==> src/rtl/hc_sr04_pkg.sv <==
// rtl/hc_sr04_pkg.sv - HC-SR04 datasheet constants shared by the emulator and the distance receiver
package hc_sr04_pkg;

  localparam longint SOUND_SPEED_MPS = 343;
  localparam longint MAX_RANGE_CM    = 400;
  localparam longint MIN_RANGE_CM    = 2;
  localparam longint TRIG_US         = 10;
  localparam longint BURST_US        = 200;
  localparam longint TIMEOUT_MS      = 38;
  localparam longint MEAS_CYCLE_MS   = 60;

  typedef enum logic [2:0] {
    ST_IDLE,
    ST_ARM,
    ST_BURST,
    ST_ECHO,
    ST_WAIT_LOW
  } hc_state_t;

endpackage

==> src/rtl/hc_sr04_emulator.sv <==
// rtl/hc_sr04_emulator.sv - HC-SR04 sensor emulator: trig pulse in, distance-coded echo pulse out
// Optional HC_SR04_EMULATOR_TIMEOUT_EN: out-of-range distance gives a no-target timeout echo instead of saturating.
module hc_sr04_emulator
  import hc_sr04_pkg::*;
#(
  parameter int clk_frequency  = 50000000,
  parameter int distance_width = 9
) (
  input  logic                      clk,
  input  logic                      rst_n,
  input  logic                      trig,
  input  logic [distance_width-1:0] distance,
  output logic                      echo,
  output logic                      busy
);

  localparam longint FREQ         = longint'(clk_frequency);
  localparam int     TRIG_TIME    = int'(TRIG_US * FREQ / 1000000);
  localparam int     BURST_TIME   = int'(BURST_US * FREQ / 1000000);
  localparam int     CPC          = int'(FREQ * 2 / SOUND_SPEED_MPS / 100);
  localparam int     TIMEOUT_TIME = int'(TIMEOUT_MS * FREQ / 1000);
  localparam int     DOWN_MAX     = (BURST_TIME > TIMEOUT_TIME) ? BURST_TIME : TIMEOUT_TIME;
  localparam int     TW           = $clog2(TRIG_TIME + 1);
  localparam int     CW           = $clog2(DOWN_MAX + 1);
  localparam int     IW           = $clog2(CPC + 1);
  localparam int     DW           = $clog2(MAX_RANGE_CM + 1);

  hc_state_t       state, state_d;
  logic            prev_trig;
  logic            fall;
  logic [TW-1:0]   trig_cnt;
  logic [CW-1:0]   down_cnt;
  logic [IW-1:0]   inner_cnt;
  logic [DW-1:0]   dist_q;
  logic [DW-1:0]   dist_eff;
  logic [31:0]     dist_ext;
  logic            over_range;
  logic            no_target;
  logic            echo_done;
  logic            echo_d, busy_d;

  assign fall       = prev_trig & ~trig;
  assign dist_ext   = 32'(distance);
  assign over_range = dist_ext > 32'(MAX_RANGE_CM);

  always_comb begin
    dist_eff = DW'(dist_ext);
    if (dist_ext < 32'(MIN_RANGE_CM))
      dist_eff = DW'(MIN_RANGE_CM);
    else if (over_range)
      dist_eff = DW'(MAX_RANGE_CM);
  end

  // A no-target echo times out on the shared down-counter; otherwise the nested counters measure distance.
  assign echo_done = no_target ? (down_cnt == '0)
                               : (inner_cnt == IW'(CPC - 1) && dist_q == DW'(1));

  always_ff @(posedge clk or negedge rst_n) begin
    if (!rst_n)
      state <= ST_IDLE;
    else
      state <= state_d;
  end

  always_comb begin
    state_d = state;
    case (state)
      ST_IDLE:     if (trig) state_d = ST_ARM;
      ST_ARM:      if (fall) state_d = (trig_cnt >= TW'(TRIG_TIME)) ? ST_BURST : ST_IDLE;
      ST_BURST:    if (down_cnt == '0) state_d = ST_ECHO;
      ST_ECHO:     if (echo_done) state_d = ST_WAIT_LOW;
      ST_WAIT_LOW: if (!trig) state_d = ST_IDLE;
      default:     state_d = ST_IDLE;
    endcase
  end

  always_comb begin
    echo_d = (state_d == ST_ECHO);
    busy_d = (state_d == ST_BURST) || (state_d == ST_ECHO);
  end

  always_ff @(posedge clk or negedge rst_n) begin
    if (!rst_n) begin
      echo <= 1'b0;
      busy <= 1'b0;
    end else begin
      echo <= echo_d;
      busy <= busy_d;
    end
  end

  always_ff @(posedge clk or negedge rst_n) begin
    if (!rst_n) begin
      prev_trig <= 1'b0;
      trig_cnt  <= '0;
      down_cnt  <= '0;
      inner_cnt <= '0;
      dist_q    <= '0;
    end else begin
      prev_trig <= trig;
      case (state)
        ST_IDLE: trig_cnt <= trig ? TW'(1) : '0;
        ST_ARM: begin
          if (trig && trig_cnt != TW'(TRIG_TIME))
            trig_cnt <= trig_cnt + TW'(1);
          if (state_d == ST_BURST) begin
            dist_q   <= dist_eff;
            down_cnt <= CW'(BURST_TIME - 1);
          end
        end
        ST_BURST: begin
          if (state_d == ST_ECHO) begin
            inner_cnt <= '0;
            down_cnt  <= CW'(TIMEOUT_TIME - 1);
          end else if (down_cnt != '0) begin
            down_cnt <= down_cnt - CW'(1);
          end
        end
        ST_ECHO: begin
          if (down_cnt != '0)
            down_cnt <= down_cnt - CW'(1);
          if (inner_cnt == IW'(CPC - 1)) begin
            inner_cnt <= '0;
            dist_q    <= dist_q - DW'(1);
          end else begin
            inner_cnt <= inner_cnt + IW'(1);
          end
        end
        default: ;
      endcase
    end
  end

`ifdef HC_SR04_EMULATOR_TIMEOUT_EN
  always_ff @(posedge clk or negedge rst_n) begin
    if (!rst_n)
      no_target <= 1'b0;
    else if (state == ST_ARM && state_d == ST_BURST)
      no_target <= over_range;
  end
`else
  assign no_target = 1'b0;
`endif

endmodule
==> config.mk <==
export PLATFORM = asap7
export DESIGN_NAME = hc_sr04_emulator
export DESIGN_NICKNAME = d
export VERILOG_FILES = /design/src/rtl/hc_sr04_pkg.sv /design/src/rtl/hc_sr04_emulator.sv
export SDC_FILE = /design/constraint.sdc
export NUM_CORES = 1
export LEC_CHECK = 0
export BUFFER_PORTS_ARGS = -buffer_cell BUFx2_ASAP7_75t_R
export CAP_MARGIN = 10
export CORE_MARGIN = 0.75
export CORE_UTILIZATION = 56
export CORNER = TC
export DETAILED_ROUTE_END_ITERATION = 10
export GPL_ROUTABILITY_DRIVEN = 0
export PLACE_DENSITY = 0.79
export SYNTH_ARGS = -nofsm -noshare
export SYNTH_HDL_FRONTEND = slang
export SYNTH_SLANG_ARGS = --single-unit
==> constraint.sdc <==
# times in ps, capacitances in fF
create_clock -name clk -period 290 [get_ports clk]
set_input_delay 14.5 -clock clk [delete_from_list [all_inputs] [get_ports clk]]
set_output_delay 14.5 -clock clk [all_outputs]
set_load 5 [all_outputs]
### After elaboration in Yosys (flattened, before gate mapping)

Index checks and enable logic that the tools add are counted.

| cells by class | value |
|---|---|
| div/mod/pow operators | 0 |
| multiply operators | 0 |
| $lt $le $gt $ge | 3 |
| shift-type cells | 0 |
| equality and inequality tests | 13 |
| muxes and demuxes | 22 |
| bitwise gates (word level) | 2 |
| add/sub/neg operators | 4 |
| reduce and logical (&&, ||, !) cells | 14 |

Operator list:

| kind | count |
|---|---|
| 21-bit two-way mux | 3 |
| 21-bit case mux with 3 select lines | 1 |
| 9-bit two-way mux | 5 |
| 9-bit case mux with 2 select lines | 2 |
| 12-bit two-way mux | 2 |
| 12-bit case mux with 2 select lines | 1 |
| 21-bit zero test | 1 |
| 21-bit nonzero test | 1 |
| 21-bit by 1-bit subtractor with 21-bit output (second input constant) | 1 |
| 3-bit two-way mux | 5 |
| 3-bit case mux with 5 select lines | 1 |
| 12-bit by 1-bit adder with 12-bit output (second input constant) | 1 |
| 12-bit equality test (second input constant) | 1 |
| 3-bit by 2-bit equality test with 1-bit output (second input constant) | 4 |
| 9-bit by 1-bit adder with 9-bit output (second input constant) | 1 |
| 9-bit by 1-bit equality test with 1-bit output (second input constant) | 1 |
| 9-bit greater-or-equal comparator (second input constant) | 1 |
| 9-bit greater-than comparator (second input constant) | 1 |
| 9-bit by 2-bit less-than comparator with 1-bit output (second input constant) | 1 |
| 9-bit inequality test (second input constant) | 1 |
| 9-bit by 1-bit subtractor with 9-bit output (second input constant) | 1 |
| 2-bit inequality test (second input constant) | 4 |
| 2-bit AND reduction | 3 |
| 2-bit nonzero test | 3 |
| other kinds (11) | 12 |

| word-level totals | value |
|---|---|
| input port bits | 12 |
| memory bits (read-only) | 0 |
| output and inout bits | 2 |
| latch bits | 0 |
| bits in writable memories | 0 |
| register bits after elaboration | 57 |
| memories | 0 |

### Logic depth before layout (Yosys ltp)

Gate-level depths: netlist (run 1).

| depth | value |
|---|---|
| depth in word-level cells | 7 |
| mapped depth | 8 |
| gate-level depth less buffers | 5 |

### Least setup slack after synthesis (run 1)

OpenSTA, ideal clock, no wires.

| timing path | value |
|---|---|
| kind | register to register |
| start point | reg down_cnt[9] |
| end point | reg down_cnt[4] |
| arrival time | 276.0 ps |
| library setup time | 19.6 ps |
| setup slack | -5.5 ps |
| required time | 270.4 ps |
| clock period less this slack | 295.5 ps |
| stages on the path, launching flop included | 7 |
| cell sequence | DFFASRHQNx1 AND5x1 AND5x2 BUFx6f AND3x1 OA21x2 OA211x2 |

| between the ends | value |
|---|---|
| longest elaborated chain between the ends | 6 |
| elaborated cells between the ends (all ways) | 11 |
| classes of those cells | eq/ne: 3; mux: 5; reduce/logical: 3 |

RTL lines:

| element | line | RTL |
|---|---|---|
| from (decl) | hc_sr04_emulator.sv:32 | `logic [CW-1:0] down_cnt;` |
| from (signal assigned) | hc_sr04_emulator.sv:108 | `down_cnt <= CW'(BURST_TIME - 1);` |
| from (signal assigned) | hc_sr04_emulator.sv:114 | `down_cnt <= CW'(TIMEOUT_TIME - 1);` |
| from (signal assigned) | hc_sr04_emulator.sv:116 | `down_cnt <= down_cnt - CW'(1);` |
| 21-bit zero test | hc_sr04_emulator.sv:70 | `ST_BURST: if (down_cnt == '0) state_d = ST_ECHO;` |
| 3-bit two-way mux | hc_sr04_emulator.sv:70 |  |
| 3-bit case mux with 5 select lines | hc_sr04_emulator.sv:67 | `case (state)` |
| 3-bit by 2-bit equality test with 1-bit output, on equally long branches | hc_sr04_emulator.sv:112, hc_sr04_emulator.sv:106 |  |
| 21-bit two-way mux / 2-bit inequality test (equally long branches) | - |  |
| 21-bit case mux with 3 select lines / 2-bit AND reduction (equally long branches) | - |  |

Parallel ways exist; a longest one is shown, timed or not.
A chain may end at the register's enable or synchronous reset.

### Final worst setup path (run 1)

| timing path | value |
|---|---|
| start point | reg trig_cnt[8] |
| end point | reg dist_q[1] |

| between the ends | value |
|---|---|
| longest elaborated chain between the ends | 7 |

RTL lines:

| element | line | RTL |
|---|---|---|
| from (decl) | hc_sr04_emulator.sv:31 | `logic [TW-1:0] trig_cnt;` |
| from (signal assigned) | hc_sr04_emulator.sv:102 | `ST_IDLE: trig_cnt <= trig ? TW'(1) : '0;` |
| from (signal assigned) | hc_sr04_emulator.sv:105 | `trig_cnt <= trig_cnt + TW'(1);` |
| 9-bit greater-or-equal comparator | hc_sr04_emulator.sv:69 | `ST_ARM: if (fall) state_d = (trig_cnt >= TW'(TRIG_TIME)) ? ST_BURST : ST_IDLE;` |
| 2-bit two-way mux | hc_sr04_emulator.sv:69 |  |
| 3-bit two-way mux | hc_sr04_emulator.sv:69 |  |
| 3-bit case mux with 5 select lines | hc_sr04_emulator.sv:67 |  |
| 3-bit by 2-bit equality test with 1-bit output | hc_sr04_emulator.sv:106 | `if (state_d == ST_BURST) begin` |
| 2-bit inequality test (no source line) | - |  |
| 3-bit AND reduction (no source line) | - |  |
| to (signal assigned) | hc_sr04_emulator.sv:107 | `dist_q <= dist_eff;` |
| to (signal assigned) | hc_sr04_emulator.sv:124 | `dist_q <= dist_q - DW'(1);` |
| to (decl) | hc_sr04_emulator.sv:34 | `logic [DW-1:0] dist_q;` |

Every way passes these cells.

==> summary.md, run 1 <==
| Metric | Value |
|---|---|
| Status | finished, violations left |
| Violated checks | setup timing |
| Clock Power Share | 33.0% |
| Diodes inserted | 0 |
| Mean Syn Cell Area | between 0.1 and 0.15 um^2 |
| Worst VDD drop | around 0.0025 V |
| Worst Tran Pin Value | 133 ps |
| Commonest non-fill, non-tap cell in the layout | BUFx3 |
| # rows | 35 |
| Final design utilization | 73.0% |
| Seq pwr share | roughly half |
| Die Height | ~11 um |
| Int Power | roughly 0.00022 W |
| Sw frac | 34.5% |
| Design area | about 67 um^2 |
| Library cells used by synthesis | 39 |
| Hpwl dp | between 700 and 800 um |
| Syn. warnings | 1 |
| Clock Sink Count | 56 |
| Synth area leader | DFFASRHQNx1 |
| Most frequent cells in the layout | BUFx3 (66), DFFASRHQNx1 (56), TIEHIx1 (56), AO21x1 (44), BUFx2 (38) |
| Wirelength per Cell | around 1.8 um |
| Crit path DAT | 334 ps |
| Crit path max fanout | 7 |
| Critical Path Sink Type | flip-flop |
| CTS buffer count | 5 |
| Final net count | ~550 |
| Yosys reg bits | 56 |
| Lkg Pwr | between 60 and 70 nW |
| # setup viols final | 1 |
| DRT antenna net count | 0 |
| Area Growth Syn to Fin | 26.0% |
| Startpoint Class | flip-flop |
| Worst-path clk slew | 57 ps |
| Crit Path Class | reg -> reg |
| Clock Latency Late Sink | approximately 63 ps |
| Number of global-route vias before repair | 3943 |
| Tightest Hold Check Type | in -> reg |
| # IOs | 14 |
| Via count | about 4400 |
| PD cells | 5040 nW/um^2 |
| CTS max path bufs | 2 |
| Cells after synthesis | approximately 380 |
| DRC violations left | 0 |
| CTS Root Cell | BUFx2 |
| Vias/cell | 7.22 |
| Placed Area | around 62 um^2 |
| Period utilization | 100% |
| Core area | between 90 and 100 um^2 |
| Delay of the slowest critical-path stage | ~71 ps |
| First-pass GRT wire length | approximately 1800 um |
| CTS tree | built |
| Final Critical Period | around 290 ps |
| Flop-to-flop setup slack | -0.8 ps |
| Worst path required time | 334 ps |
| Largest net degree at the start of global routing | 30 |
| Total of max-cap violations | 0 |
| Overall Power | between 0.0003 and 0.0004 W |
| Fill count | between 400 and 500 |
| Grt ovf | 0 |
| Sequential share of the synthesized area | between 40% and 50% |
| Fraction of layout cells with a size suffix above 1 | roughly 36% |
| NetSw | between 0.0001 and 0.00015 W |
| Top post-synthesis cells by area | DFFASRHQNx1 (40%), AO21x1 (7.4%), OAI21x1 (4.2%) |
| Die area | 126 um^2 |
| Setup Skew | a little under 10 ps |
| Maximum clock rate | between 3000 and 4000 MHz |
| Slowest-stage cell, CP | DFFASRHQNx1 |
| Post-Synthesis Cell Area | 53.0 um^2 |
| Die width | ~11 um |
| Cells along the critical path | OR5x1, OR4x2, OA31x2, AO21x1, AOI22x1 |
| Hold slack | 1.65 ps |
| Post-Route WL | around 1100 um |
| IO buf count | 13 |
| RSZ-0062 raised after global routing | yes |
| H-tree depth | 2 |
| Comb power frac | a little under a fifth |
| Slew Viols, Final | 0 |
| Detailed Routing Iterations Pass 1 | 4 |
| Layout Cells excl Fill | approximately 600 |
| Yosys top cell area share | between 40% and 50% |
| PnR worst setup slack | -0.777 ps |
| Overall routing resource usage | between 10 and 15% |
| Rel. slew slack | about 59% |
| Fin. Hold Viols | 0 |
| Dpl cells | approximately 560 |
| 1st-iter DRT viols | between 100 and 150 |
| Initial Utilization | 58.0% |
critical path, delay by kind of cell, from the launching register on:
family           cells  cell delay (ps)
AO/OA/AOI/OAI        3               88
flip-flops           1               71
AND/OR/NAND/NOR      2              113
metrics by stage:
stage | setup TNS [ps] | setup WS (ps)
5_1_grt | -31.7 | -4.87
4_1_cts | -3.72 | -2.49
2_1_floorplan | -5.75 | -3.17
6_report | -0.777 | -0.777
3_3_place_gp | -32.4 | -6.32
3_5_place_dp | -63.7 | -10.8
registers in the layout, summed over array words and instances, names as in the netlist:
name,flops
down_cnt,21
inner_cnt,12
dist_q,9
trig_cnt,9
state,3
echo,1
prev_trig,1
logic make-up after synthesis:
group,after synthesis,synth area share (%)
other cells,1,0.0826
simple gates,143,27.0
flops,56,40.1
compound gates,120,24.4
xor+xnor,7,2.12
buf+inv,54,6.36
timing repair:
item                       4_1_cts  5_1_grt
gates cloned                     2        0
setup buffers                    5       13
hold buffers                    19        1
pin swaps                        4       11
setup endpoints to repair       18       28
resized for setup                5        5
hold endpoints to repair        41        1
routing by layer:
layer / wire (um) / GRT usage, % / up-vias
M1: - / - / 1645
M2: 387 / 25.6 / 2400
M3: 589 / 24.1 / 316
M4: 117 / 1.94 / 19
M5: 12 / 1.17 / 0
M6: 0 / 0 / 0
M7: 0 / 0 / -
cell usage after synthesis, drive strengths merged:
cell,number
AND3,22
OR5,6
OA211,7
AOI211,1
AND2,17
NAND3,4
AO32,8
DFFASRHQN,56
AND5,8
NAND2,18
AOI22,2
AO211,1
TIEHI,1
AO21,49
XOR2,3
OAI21,19
OA21,14
AO22,6
AOI21,12
OA31,1
NOR2,10
OR3,22
BUF,17
AND4,15
XNOR2,4
OR4,13
OR2,6
INV,37
NOR3,2
path summary, 6_finish.rpt:
path | from | end | depth (start not counted)
min in group asynchronous | rst_n | state[2] | 5
max reg2reg | trig_cnt[8] | dist_q[1] | 5
max in group asynchronous | rst_n | down_cnt[13] | 5
max | trig_cnt[8] | dist_q[1] | 5
min reg2reg | inner_cnt[7] | inner_cnt[7] | 1
min | distance[4] | dist_q[4] | 5
power by group through the flow:
stage | clock network, W | logic [W] | registers (W)
2_1_floorplan | 0 | 0.0000362 | 0.000170
3_3_place_gp | 0 | 0.0000538 | 0.000168
3_5_place_dp | 0 | 0.0000544 | 0.000168
4_1_cts | 0.000112 | 0.0000588 | 0.000162
5_1_grt | 0.000117 | 0.0000670 | 0.000162
6_report | 0.000111 | 0.0000635 | 0.000162
final cells by class:
cell class	count	area, um^2	share of cell area (%)
well taps	70	2.04	3.06
tie cells	56	2.45	3.67
clock buffers	6	0.569	0.852
repair buffers	109	9.64	14.4
flip-flops and latches	56	21.2	31.8
multi-input cells	271	29.0	43.5
clock inverters	2	0.160	0.240
inverters	37	1.62	2.43
(Power assumes the default switching activity.)
==> run 2: changes to the inputs <==
Settings changed: PLACE_DENSITY 0.79 to 0.84.
==> run 2 against run 1 <==
  * The flow finishes with violations (hold timing, setup timing)
  * Sequential share of layout area grew 0.29 points
  * Combinational power about the same
  * Clock power shrank 12%
  * Critical path depth grew 1
  * Clock skew down 0.90 ps
  * Via count shrank 0.16%
  * Critical path type unchanged
  * Largest cell class unchanged
==> summary.md, run 2 (synthesis results as in run 1) <==
| Metric | Value |
|---|---|
| Status | finished, violations left (unchanged) |
| Violated checks | hold timing, setup timing (was setup timing) |
| Crit path DAT | 342 ps (was 334 ps) |
| Worst Tran Pin Value | 286 ps (was 133 ps) |
| Placed Area | 62.7 um^2 (was 62.1 um^2) |
| Clock Latency Late Sink | 63 ps (about the same) |
| H-tree depth | 2 (unchanged) |
| Final Critical Period | 297 ps (was 291 ps) |
| Tightest Hold Check Type | in -> async (was in -> reg) |
| Rel. slew slack | 10.7% (was 58.5%) |
| CTS Root Cell | BUFx2 (unchanged) |
| Maximum clock rate | 3370 MHz (was 3440 MHz) |
| Die area | 126 um^2 (unchanged) |
| Slowest-stage cell, CP | DFFASRHQNx1 (unchanged) |
| R2R cell count | 6 (was 5) |
| Number of global-route vias before repair | 3944 (was 3943) |
| Clock Sink Count | 56 (unchanged) |
| Top flop regs | down_cnt: 21 flops, inner_cnt: 12 flops (unchanged) |
| PD cells | 4870 nW/um^2 (was 5040 nW/um^2) |
| RSZ-0062 raised after global routing | yes (unchanged) |
| Design area | 66.1 um^2 (was 66.7 um^2) |
| Overall Power | 0.000322 W (was 0.000336 W) |
| Critical Path Sink Type | flip-flop (unchanged) |
| End of the critical path | inner_cnt[9] (was dist_q[1]) |
| Period utilization | 102% (was 100%) |
| Largest net degree at the start of global routing | 57 (was 30) |
| Kind of cell adding the most delay to the critical path | simple AND/OR/NAND/NOR gates (unchanged) |
| DRT antenna net count | 0 (unchanged) |
| Final net count | 544 (was 548) |
| Delay of the slowest critical-path stage | 73 ps (was 71 ps) |
| Slew Viols, Final | 0 (unchanged) |
| Wirelength per Cell | 1.79 um (was 1.82 um) |
| TNS Setup | -25.0 ps (was -0.777 ps) |
| Worst Path Buf+Inv | 1 (was 0) |
| # IOs | 14 (unchanged) |
| Lkg Pwr | 61.0 nW (was 61.6 nW) |
| Fin. Hold Viols | 2 (was 0) |
| Most frequent cells in the layout | BUFx3 (70), DFFASRHQNx1 (56), TIEHIx1 (56), AO21x1 (45), INVx1 (36) (was BUFx3 (66), DFFASRHQNx1 (56), TIEHIx1 (56), AO21x1 (44), BUFx2 (38)) |
| Setup Skew | 8.89 ps (was 9.79 ps) |
| First-pass GRT wire length | 1790 um (was 1800 um) |
| Initial Utilization | 58.0% (unchanged) |
| DRC violations left | 0 (unchanged) |
| Crit Path Class | reg -> reg (unchanged) |
| Worst VDD drop | 0.00236 V (was 0.00248 V) |
| Overall routing resource usage | 10.8% (was 10.9%) |
| Total of max-cap violations | 0 (unchanged) |
| Worst-path clk slew | 54 ps (was 57 ps) |
| Critical Path Most Common Cell | AND5x2 |
| Worst path depth | 6 (was 5) |
| Cells along the critical path | AND5x2, AND5x2, BUFx6f, OA211x2, AO21x1, AND3x1 (was OR5x1, OR4x2, OA31x2, AO21x1, AOI22x1) |
| Fraction of layout cells with a size suffix above 1 | 35.5% (was 35.9%) |
| Vias/cell | 7.25 (was 7.22) |
| Core area | 91.3 um^2 (unchanged) |
| Die width | 11.2 um (unchanged) |
| Area occupied by multi-input gates | 29.0 um^2 (about the same) |
| Register area | 21.2 um^2 (unchanged) |
| IO buf count | 13 (unchanged) |
| Startpoint Class | flip-flop (unchanged) |
| Die Height | 11.2 um (unchanged) |
| Post-Route WL | 1080 um (was 1110 um) |
| Max reg flops | 21 (unchanged) |
| PnR worst setup slack | -6.75 ps (was -0.777 ps) |
| CTS tree | built (unchanged) |
| Reg2reg start | down_cnt[17] (was trig_cnt[8]) |
| Critical R2R Capture | inner_cnt[9] (was dist_q[1]) |
| Fill count | 436 (was 442) |
| Via count | 4373 (was 4380) |
| CTS max path bufs | 2 (unchanged) |
| Diodes inserted | 0 (unchanged) |
| CTS buffer count | 5 (unchanged) |
| Hold slack | -6.00 ps (was 1.65 ps) |
| Hpwl dp | 772 um (was 791 um) |
| Worst path required time | 335 ps (was 334 ps) |
| Pre-CTS WS | -11.4 ps (was -10.8 ps) |
| Worst setup path start | down_cnt[17] (was trig_cnt[8]) |
| # setup viols final | 7 (was 1) |
| Crit path max fanout | 7 (unchanged) |
| Largest reg by FF count | down_cnt (unchanged) |
| Commonest non-fill, non-tap cell in the layout | BUFx3 (unchanged) |
| Area Growth Syn to Fin | 24.8% (was 26.0%) |
| Detailed Routing Iterations Pass 1 | 3 (was 4) |
| # rows | 35 (unchanged) |
| 1st-iter DRT viols | 160 (was 114) |
| Grt ovf | 0 (unchanged) |
| Flop-to-flop setup slack | -7 ps (was -0.8 ps) |
==> run 2: where the power goes <==
part / total, W / switching [W] / internal (W)
clock network: 0.0000974 / 0.0000750 / 0.0000224
logic: 0.0000632 / 0.0000343 / 0.0000288
registers: 0.000161 / 0.00000563 / 0.000155
total: 0.000322 / 0.000115 / 0.000207
==> run 2: worst register-to-register path, delay by kind of cell (launching register included) <==
kind                   cells  stage delay [ps]
AND/OR/NAND/NOR            3              125
AO/OA/AOI/OAI              2               55
buffers and inverters      1               27
flip-flops                 1               73
==> run 2: repair_timing <==
item	CTS	global route
cloned	1	1
resized for setup	4	4
setup buffers	5	7
hold buffers	13	1
endpoints found under the hold margin	14	1
setup endpoints to repair	33	30
pin swaps	5	15
==> run 2: stage by stage <==
step,utilization [%],instances
2_1_floorplan,-,436
3_3_place_gp,68.6,567
3_5_place_dp,68.6,567
4_1_cts,71.4,594
5_1_grt,72.4,603
6_report,72.4,603
==> run 2: worst min path at each step <==
stage,slack (ps),cells past startpoint,to
2_1_floorplan,-7,0,dist_q[0]
3_3_place_gp,32,1,prev_trig
3_5_place_dp,32,1,prev_trig
4_1_cts,0.3,4,dist_q[3]
5_1_grt,1,4,dist_q[5]
6_report,-6,2,dist_q[0]
==> run 2: final cells by class <==
class	instances	share of cell area, %
Multi-Input combinational cell	271	43.8
Sequential cell	56	32.1
Timing Repair Buffer	105	13.9
Tie cell	56	3.71
Tap cell	70	3.09
Inverter	37	2.47
Clock buffer	5	0.551
Clock inverter	3	0.331
==> run 2: metal layers <==
layer / wire (um) / GRT usage, % / share of wire, % / up-vias
M7: 0 / 0 / 0 / -
M6: 0 / 0 / 0 / 0
M5: 9 / 1.61 / 0.83 / 0
M4: 122 / 1.78 / 11 / 13
M3: 575 / 23.0 / 53 / 328
M2: 371 / 25.9 / 34 / 2394
M1: - / - / - / 1638
==> run 3: changes to the inputs <==
Settings changed: PLACE_DENSITY 0.84 to 0.75.
==> run 3 against run 2 <==
  * The run ends with setup timing unresolved
  * Largest power group unchanged
  * Via count grew 0.50%
  * Register-to-register slack lost 2 ps
  * Power grew 6.3%
  * Clock-buffer cell count grew 1
  * Highest routed layer unchanged
  * Critical path depth shrank 1
  * Cell count grew 2.5%
  * Utilization grew 2.3 points
  * Largest cell class unchanged
  * Non-clock buffer count grew 15
==> summary.md, run 3 (synthesis results as in run 1) <==
| Metric | Value |
|---|---|
| Status | finished, violations left (unchanged) |
| Violated checks | setup timing (was hold timing, setup timing) |
| Crit path DAT | 341 ps (was 342 ps) |
| Die area | 126 um^2 (unchanged) |
| Worst-path clk slew | 54 ps (about the same) |
| M4 global-route usage | 1.78% (unchanged) |
| Fin. Hold Viols | 0 (was 2) |
| CTS Root Cell | BUFx2 (unchanged) |
| Number of global-route vias before repair | 3966 (was 3944) |
| Clock Sink Count | 56 (unchanged) |
| Tightest Hold Check Type | in -> reg (was in -> async) |
| Die Height | 11.2 um (unchanged) |
| Setup Skew | 7.46 ps (was 8.89 ps) |
| Final Critical Period | 299 ps (was 297 ps) |
| PnR worst setup slack | -9.05 ps (was -6.75 ps) |
| Hold slack | 3.69 ps (was -6.00 ps) |
| Largest reg by FF count | down_cnt (unchanged) |
| Delay of the slowest critical-path stage | 71 ps (was 73 ps) |
| DRT M2 WL | 393 um (was 371 um) |
| GR M2 Demand/Resource | 26.1% (was 25.9%) |
| # IOs | 14 (unchanged) |
| Register area | 21.2 um^2 (unchanged) |
| Post-Route WL | 1130 um (was 1080 um) |
| Wirelength per Cell | 1.82 um (was 1.79 um) |
| Layout Cells excl Fill | 618 (was 603) |
| GR Util M3 | 23.8% (was 23.0%) |
| DR WL M4 | 114 um (was 122 um) |
| Worst Path Buf+Inv | 0 (was 1) |
| Maximum clock rate | 3340 MHz (was 3370 MHz) |
| Cells along the critical path | OR5x1, OR4x2, OA31x2, AO21x1, AOI22x1 (was AND5x2, AND5x2, BUFx6f, OA211x2, AO21x1, AND3x1) |
| Die width | 11.2 um (unchanged) |
| # setup viols final | 21 (was 7) |
| Commonest non-fill, non-tap cell in the layout | BUFx3 (unchanged) |
| First-pass GRT wire length | 1810 um (was 1790 um) |
| Top flop regs | down_cnt: 21 flops, inner_cnt: 12 flops (unchanged) |
| H-tree depth | 2 (unchanged) |
| PD cells | 5010 nW/um^2 (was 4870 nW/um^2) |
| CTS max path bufs | 2 (unchanged) |
| Kind of cell adding the most delay to the critical path | simple AND/OR/NAND/NOR gates (unchanged) |
| Slowest-stage cell, CP | DFFASRHQNx1 (unchanged) |
| Worst path required time | 332 ps (was 335 ps) |
| Largest net degree at the start of global routing | 31 (was 57) |
| Area occupied by multi-input gates | 29.3 um^2 (was 29.0 um^2) |
| Fill count | 456 (was 436) |
| Crit Path Class | reg -> reg (unchanged) |
| Overall Power | 0.000342 W (was 0.000322 W) |
| IO buf count | 13 (unchanged) |
| Diodes inserted | 0 (unchanged) |
| DRT antenna net count | 0 (unchanged) |
| DR WL M3 | 605 um (was 575 um) |
| Detailed Routing Iterations Pass 1 | 4 (was 3) |
| Area Growth Syn to Fin | 28.9% (was 24.8%) |
| CTS buffer count | 5 (unchanged) |
| Worst VDD drop | 0.00226 V (was 0.00236 V) |
| Overall routing resource usage | 11.0% (was 10.8%) |
| Worst Tran Pin Value | 140 ps (was 286 ps) |
| Crit path max fanout | 7 (unchanged) |
| 1st-iter DRT viols | 84 (was 160) |
| Rel. slew slack | 56.2% (was 10.7%) |
| TNS Setup | -85.8 ps (was -25.0 ps) |
| Critical Path Sink Type | flip-flop (unchanged) |
| Lkg Pwr | 64.9 nW (was 61.0 nW) |
| Initial Utilization | 58.0% (unchanged) |
| Core area | 91.3 um^2 (unchanged) |
| RSZ-0062 raised after global routing | yes (unchanged) |
| Startpoint Class | flip-flop (unchanged) |
| Via count | 4395 (was 4373) |
| Period utilization | 103% (was 102%) |
| Dpl cells | 568 (was 567) |
| Most frequent cells in the layout | BUFx3 (74), DFFASRHQNx1 (56), TIEHIx1 (56), AO21x1 (45), BUFx2 (37) (was BUFx3 (70), DFFASRHQNx1 (56), TIEHIx1 (56), AO21x1 (45), INVx1 (36)) |
| Fraction of layout cells with a size suffix above 1 | 37.8% (was 35.5%) |
| Grt peak-use layer | M2 (unchanged) |
| CTS tree | built (unchanged) |
| Total of max-cap violations | 0 (unchanged) |
| Final net count | 559 (was 544) |
| Max reg flops | 21 (unchanged) |
| Slew Viols, Final | 0 (unchanged) |
| Vias/cell | 7.11 (was 7.25) |
| Grt ovf | 0 (unchanged) |
| Hpwl dp | 800 um (was 772 um) |
| Clock Latency Late Sink | 62 ps (was 63 ps) |
| # rows | 35 (unchanged) |
| DRC violations left | 0 (unchanged) |
-- run 3: final timing paths --
| path | from | to | slack (ps) | cells past startpoint |
|---|---|---|---|---|
| hold reg to reg | dist_q[5] | dist_q[5] | 69 | 2 |
| min in group asynchronous | rst_n | inner_cnt[9] | 8 | 5 |
| hold / removal | distance[4] | dist_q[4] | 4 | 5 |
| setup / recovery | trig_cnt[5] | dist_q[4] | -9 | 5 |
| max in group asynchronous | rst_n | down_cnt[18] | 216 | 5 |
| setup reg to reg | trig_cnt[5] | dist_q[4] | -9 | 5 |
-- run 3: power breakdown --
| part | internal (W) | switching, W | total (W) |
|---|---|---|---|
| sequential | 0.000155 | 0.00000523 | 0.000161 |
| combinational | 0.0000312 | 0.0000351 | 0.0000664 |
| clock | 0.0000374 | 0.0000775 | 0.000115 |
-- run 3: cell type report --
type / instances / area share [%]
inverter: 37 / 2.39
tie: 56 / 3.59
clock inverter: 2 / 0.320
timing repair buffer: 120 / 15.9
multi-input combinational: 271 / 42.9
sequential: 56 / 31.1
tap: 70 / 2.99
clock buffer: 6 / 0.833
-- run 3: stage by stage --
stage	util, %	cell area [um^2]	setup slack, ps
finish	74.7	68.2	-9.05
global route	74.7	68.2	-15.7
CTS	73.3	67.0	-11.1
detailed placement	68.7	62.8	-15.6
global placement	68.7	62.8	-13.5
floorplan	-	55.4	-3.17
-- run 3: layer usage --
layer  vias up  share of wire (%)
M7           -                  0
M6           0                  0
M5           0                1.2
M4          21                 10
M3         321                 54
M2        2386                 35
M1        1667                  -
-- run 3: what timing repair did --
action,in CTS,in global routing
gates cloned,1,0
hold buffers,18,1
hold endpoints to repair,40,1
setup buffers,11,11
endpoints found under the setup margin,41,36
gates resized for setup,13,4
pin swaps,23,11
-- run 3: worst register-to-register path, stage delays in order, from the launching register on --
cell,delay (ps)
DFFASRHQNx1,71
OR5x1,55
OR4x2,63
OA31x2,49
AO21x1,28
AOI22x1,15
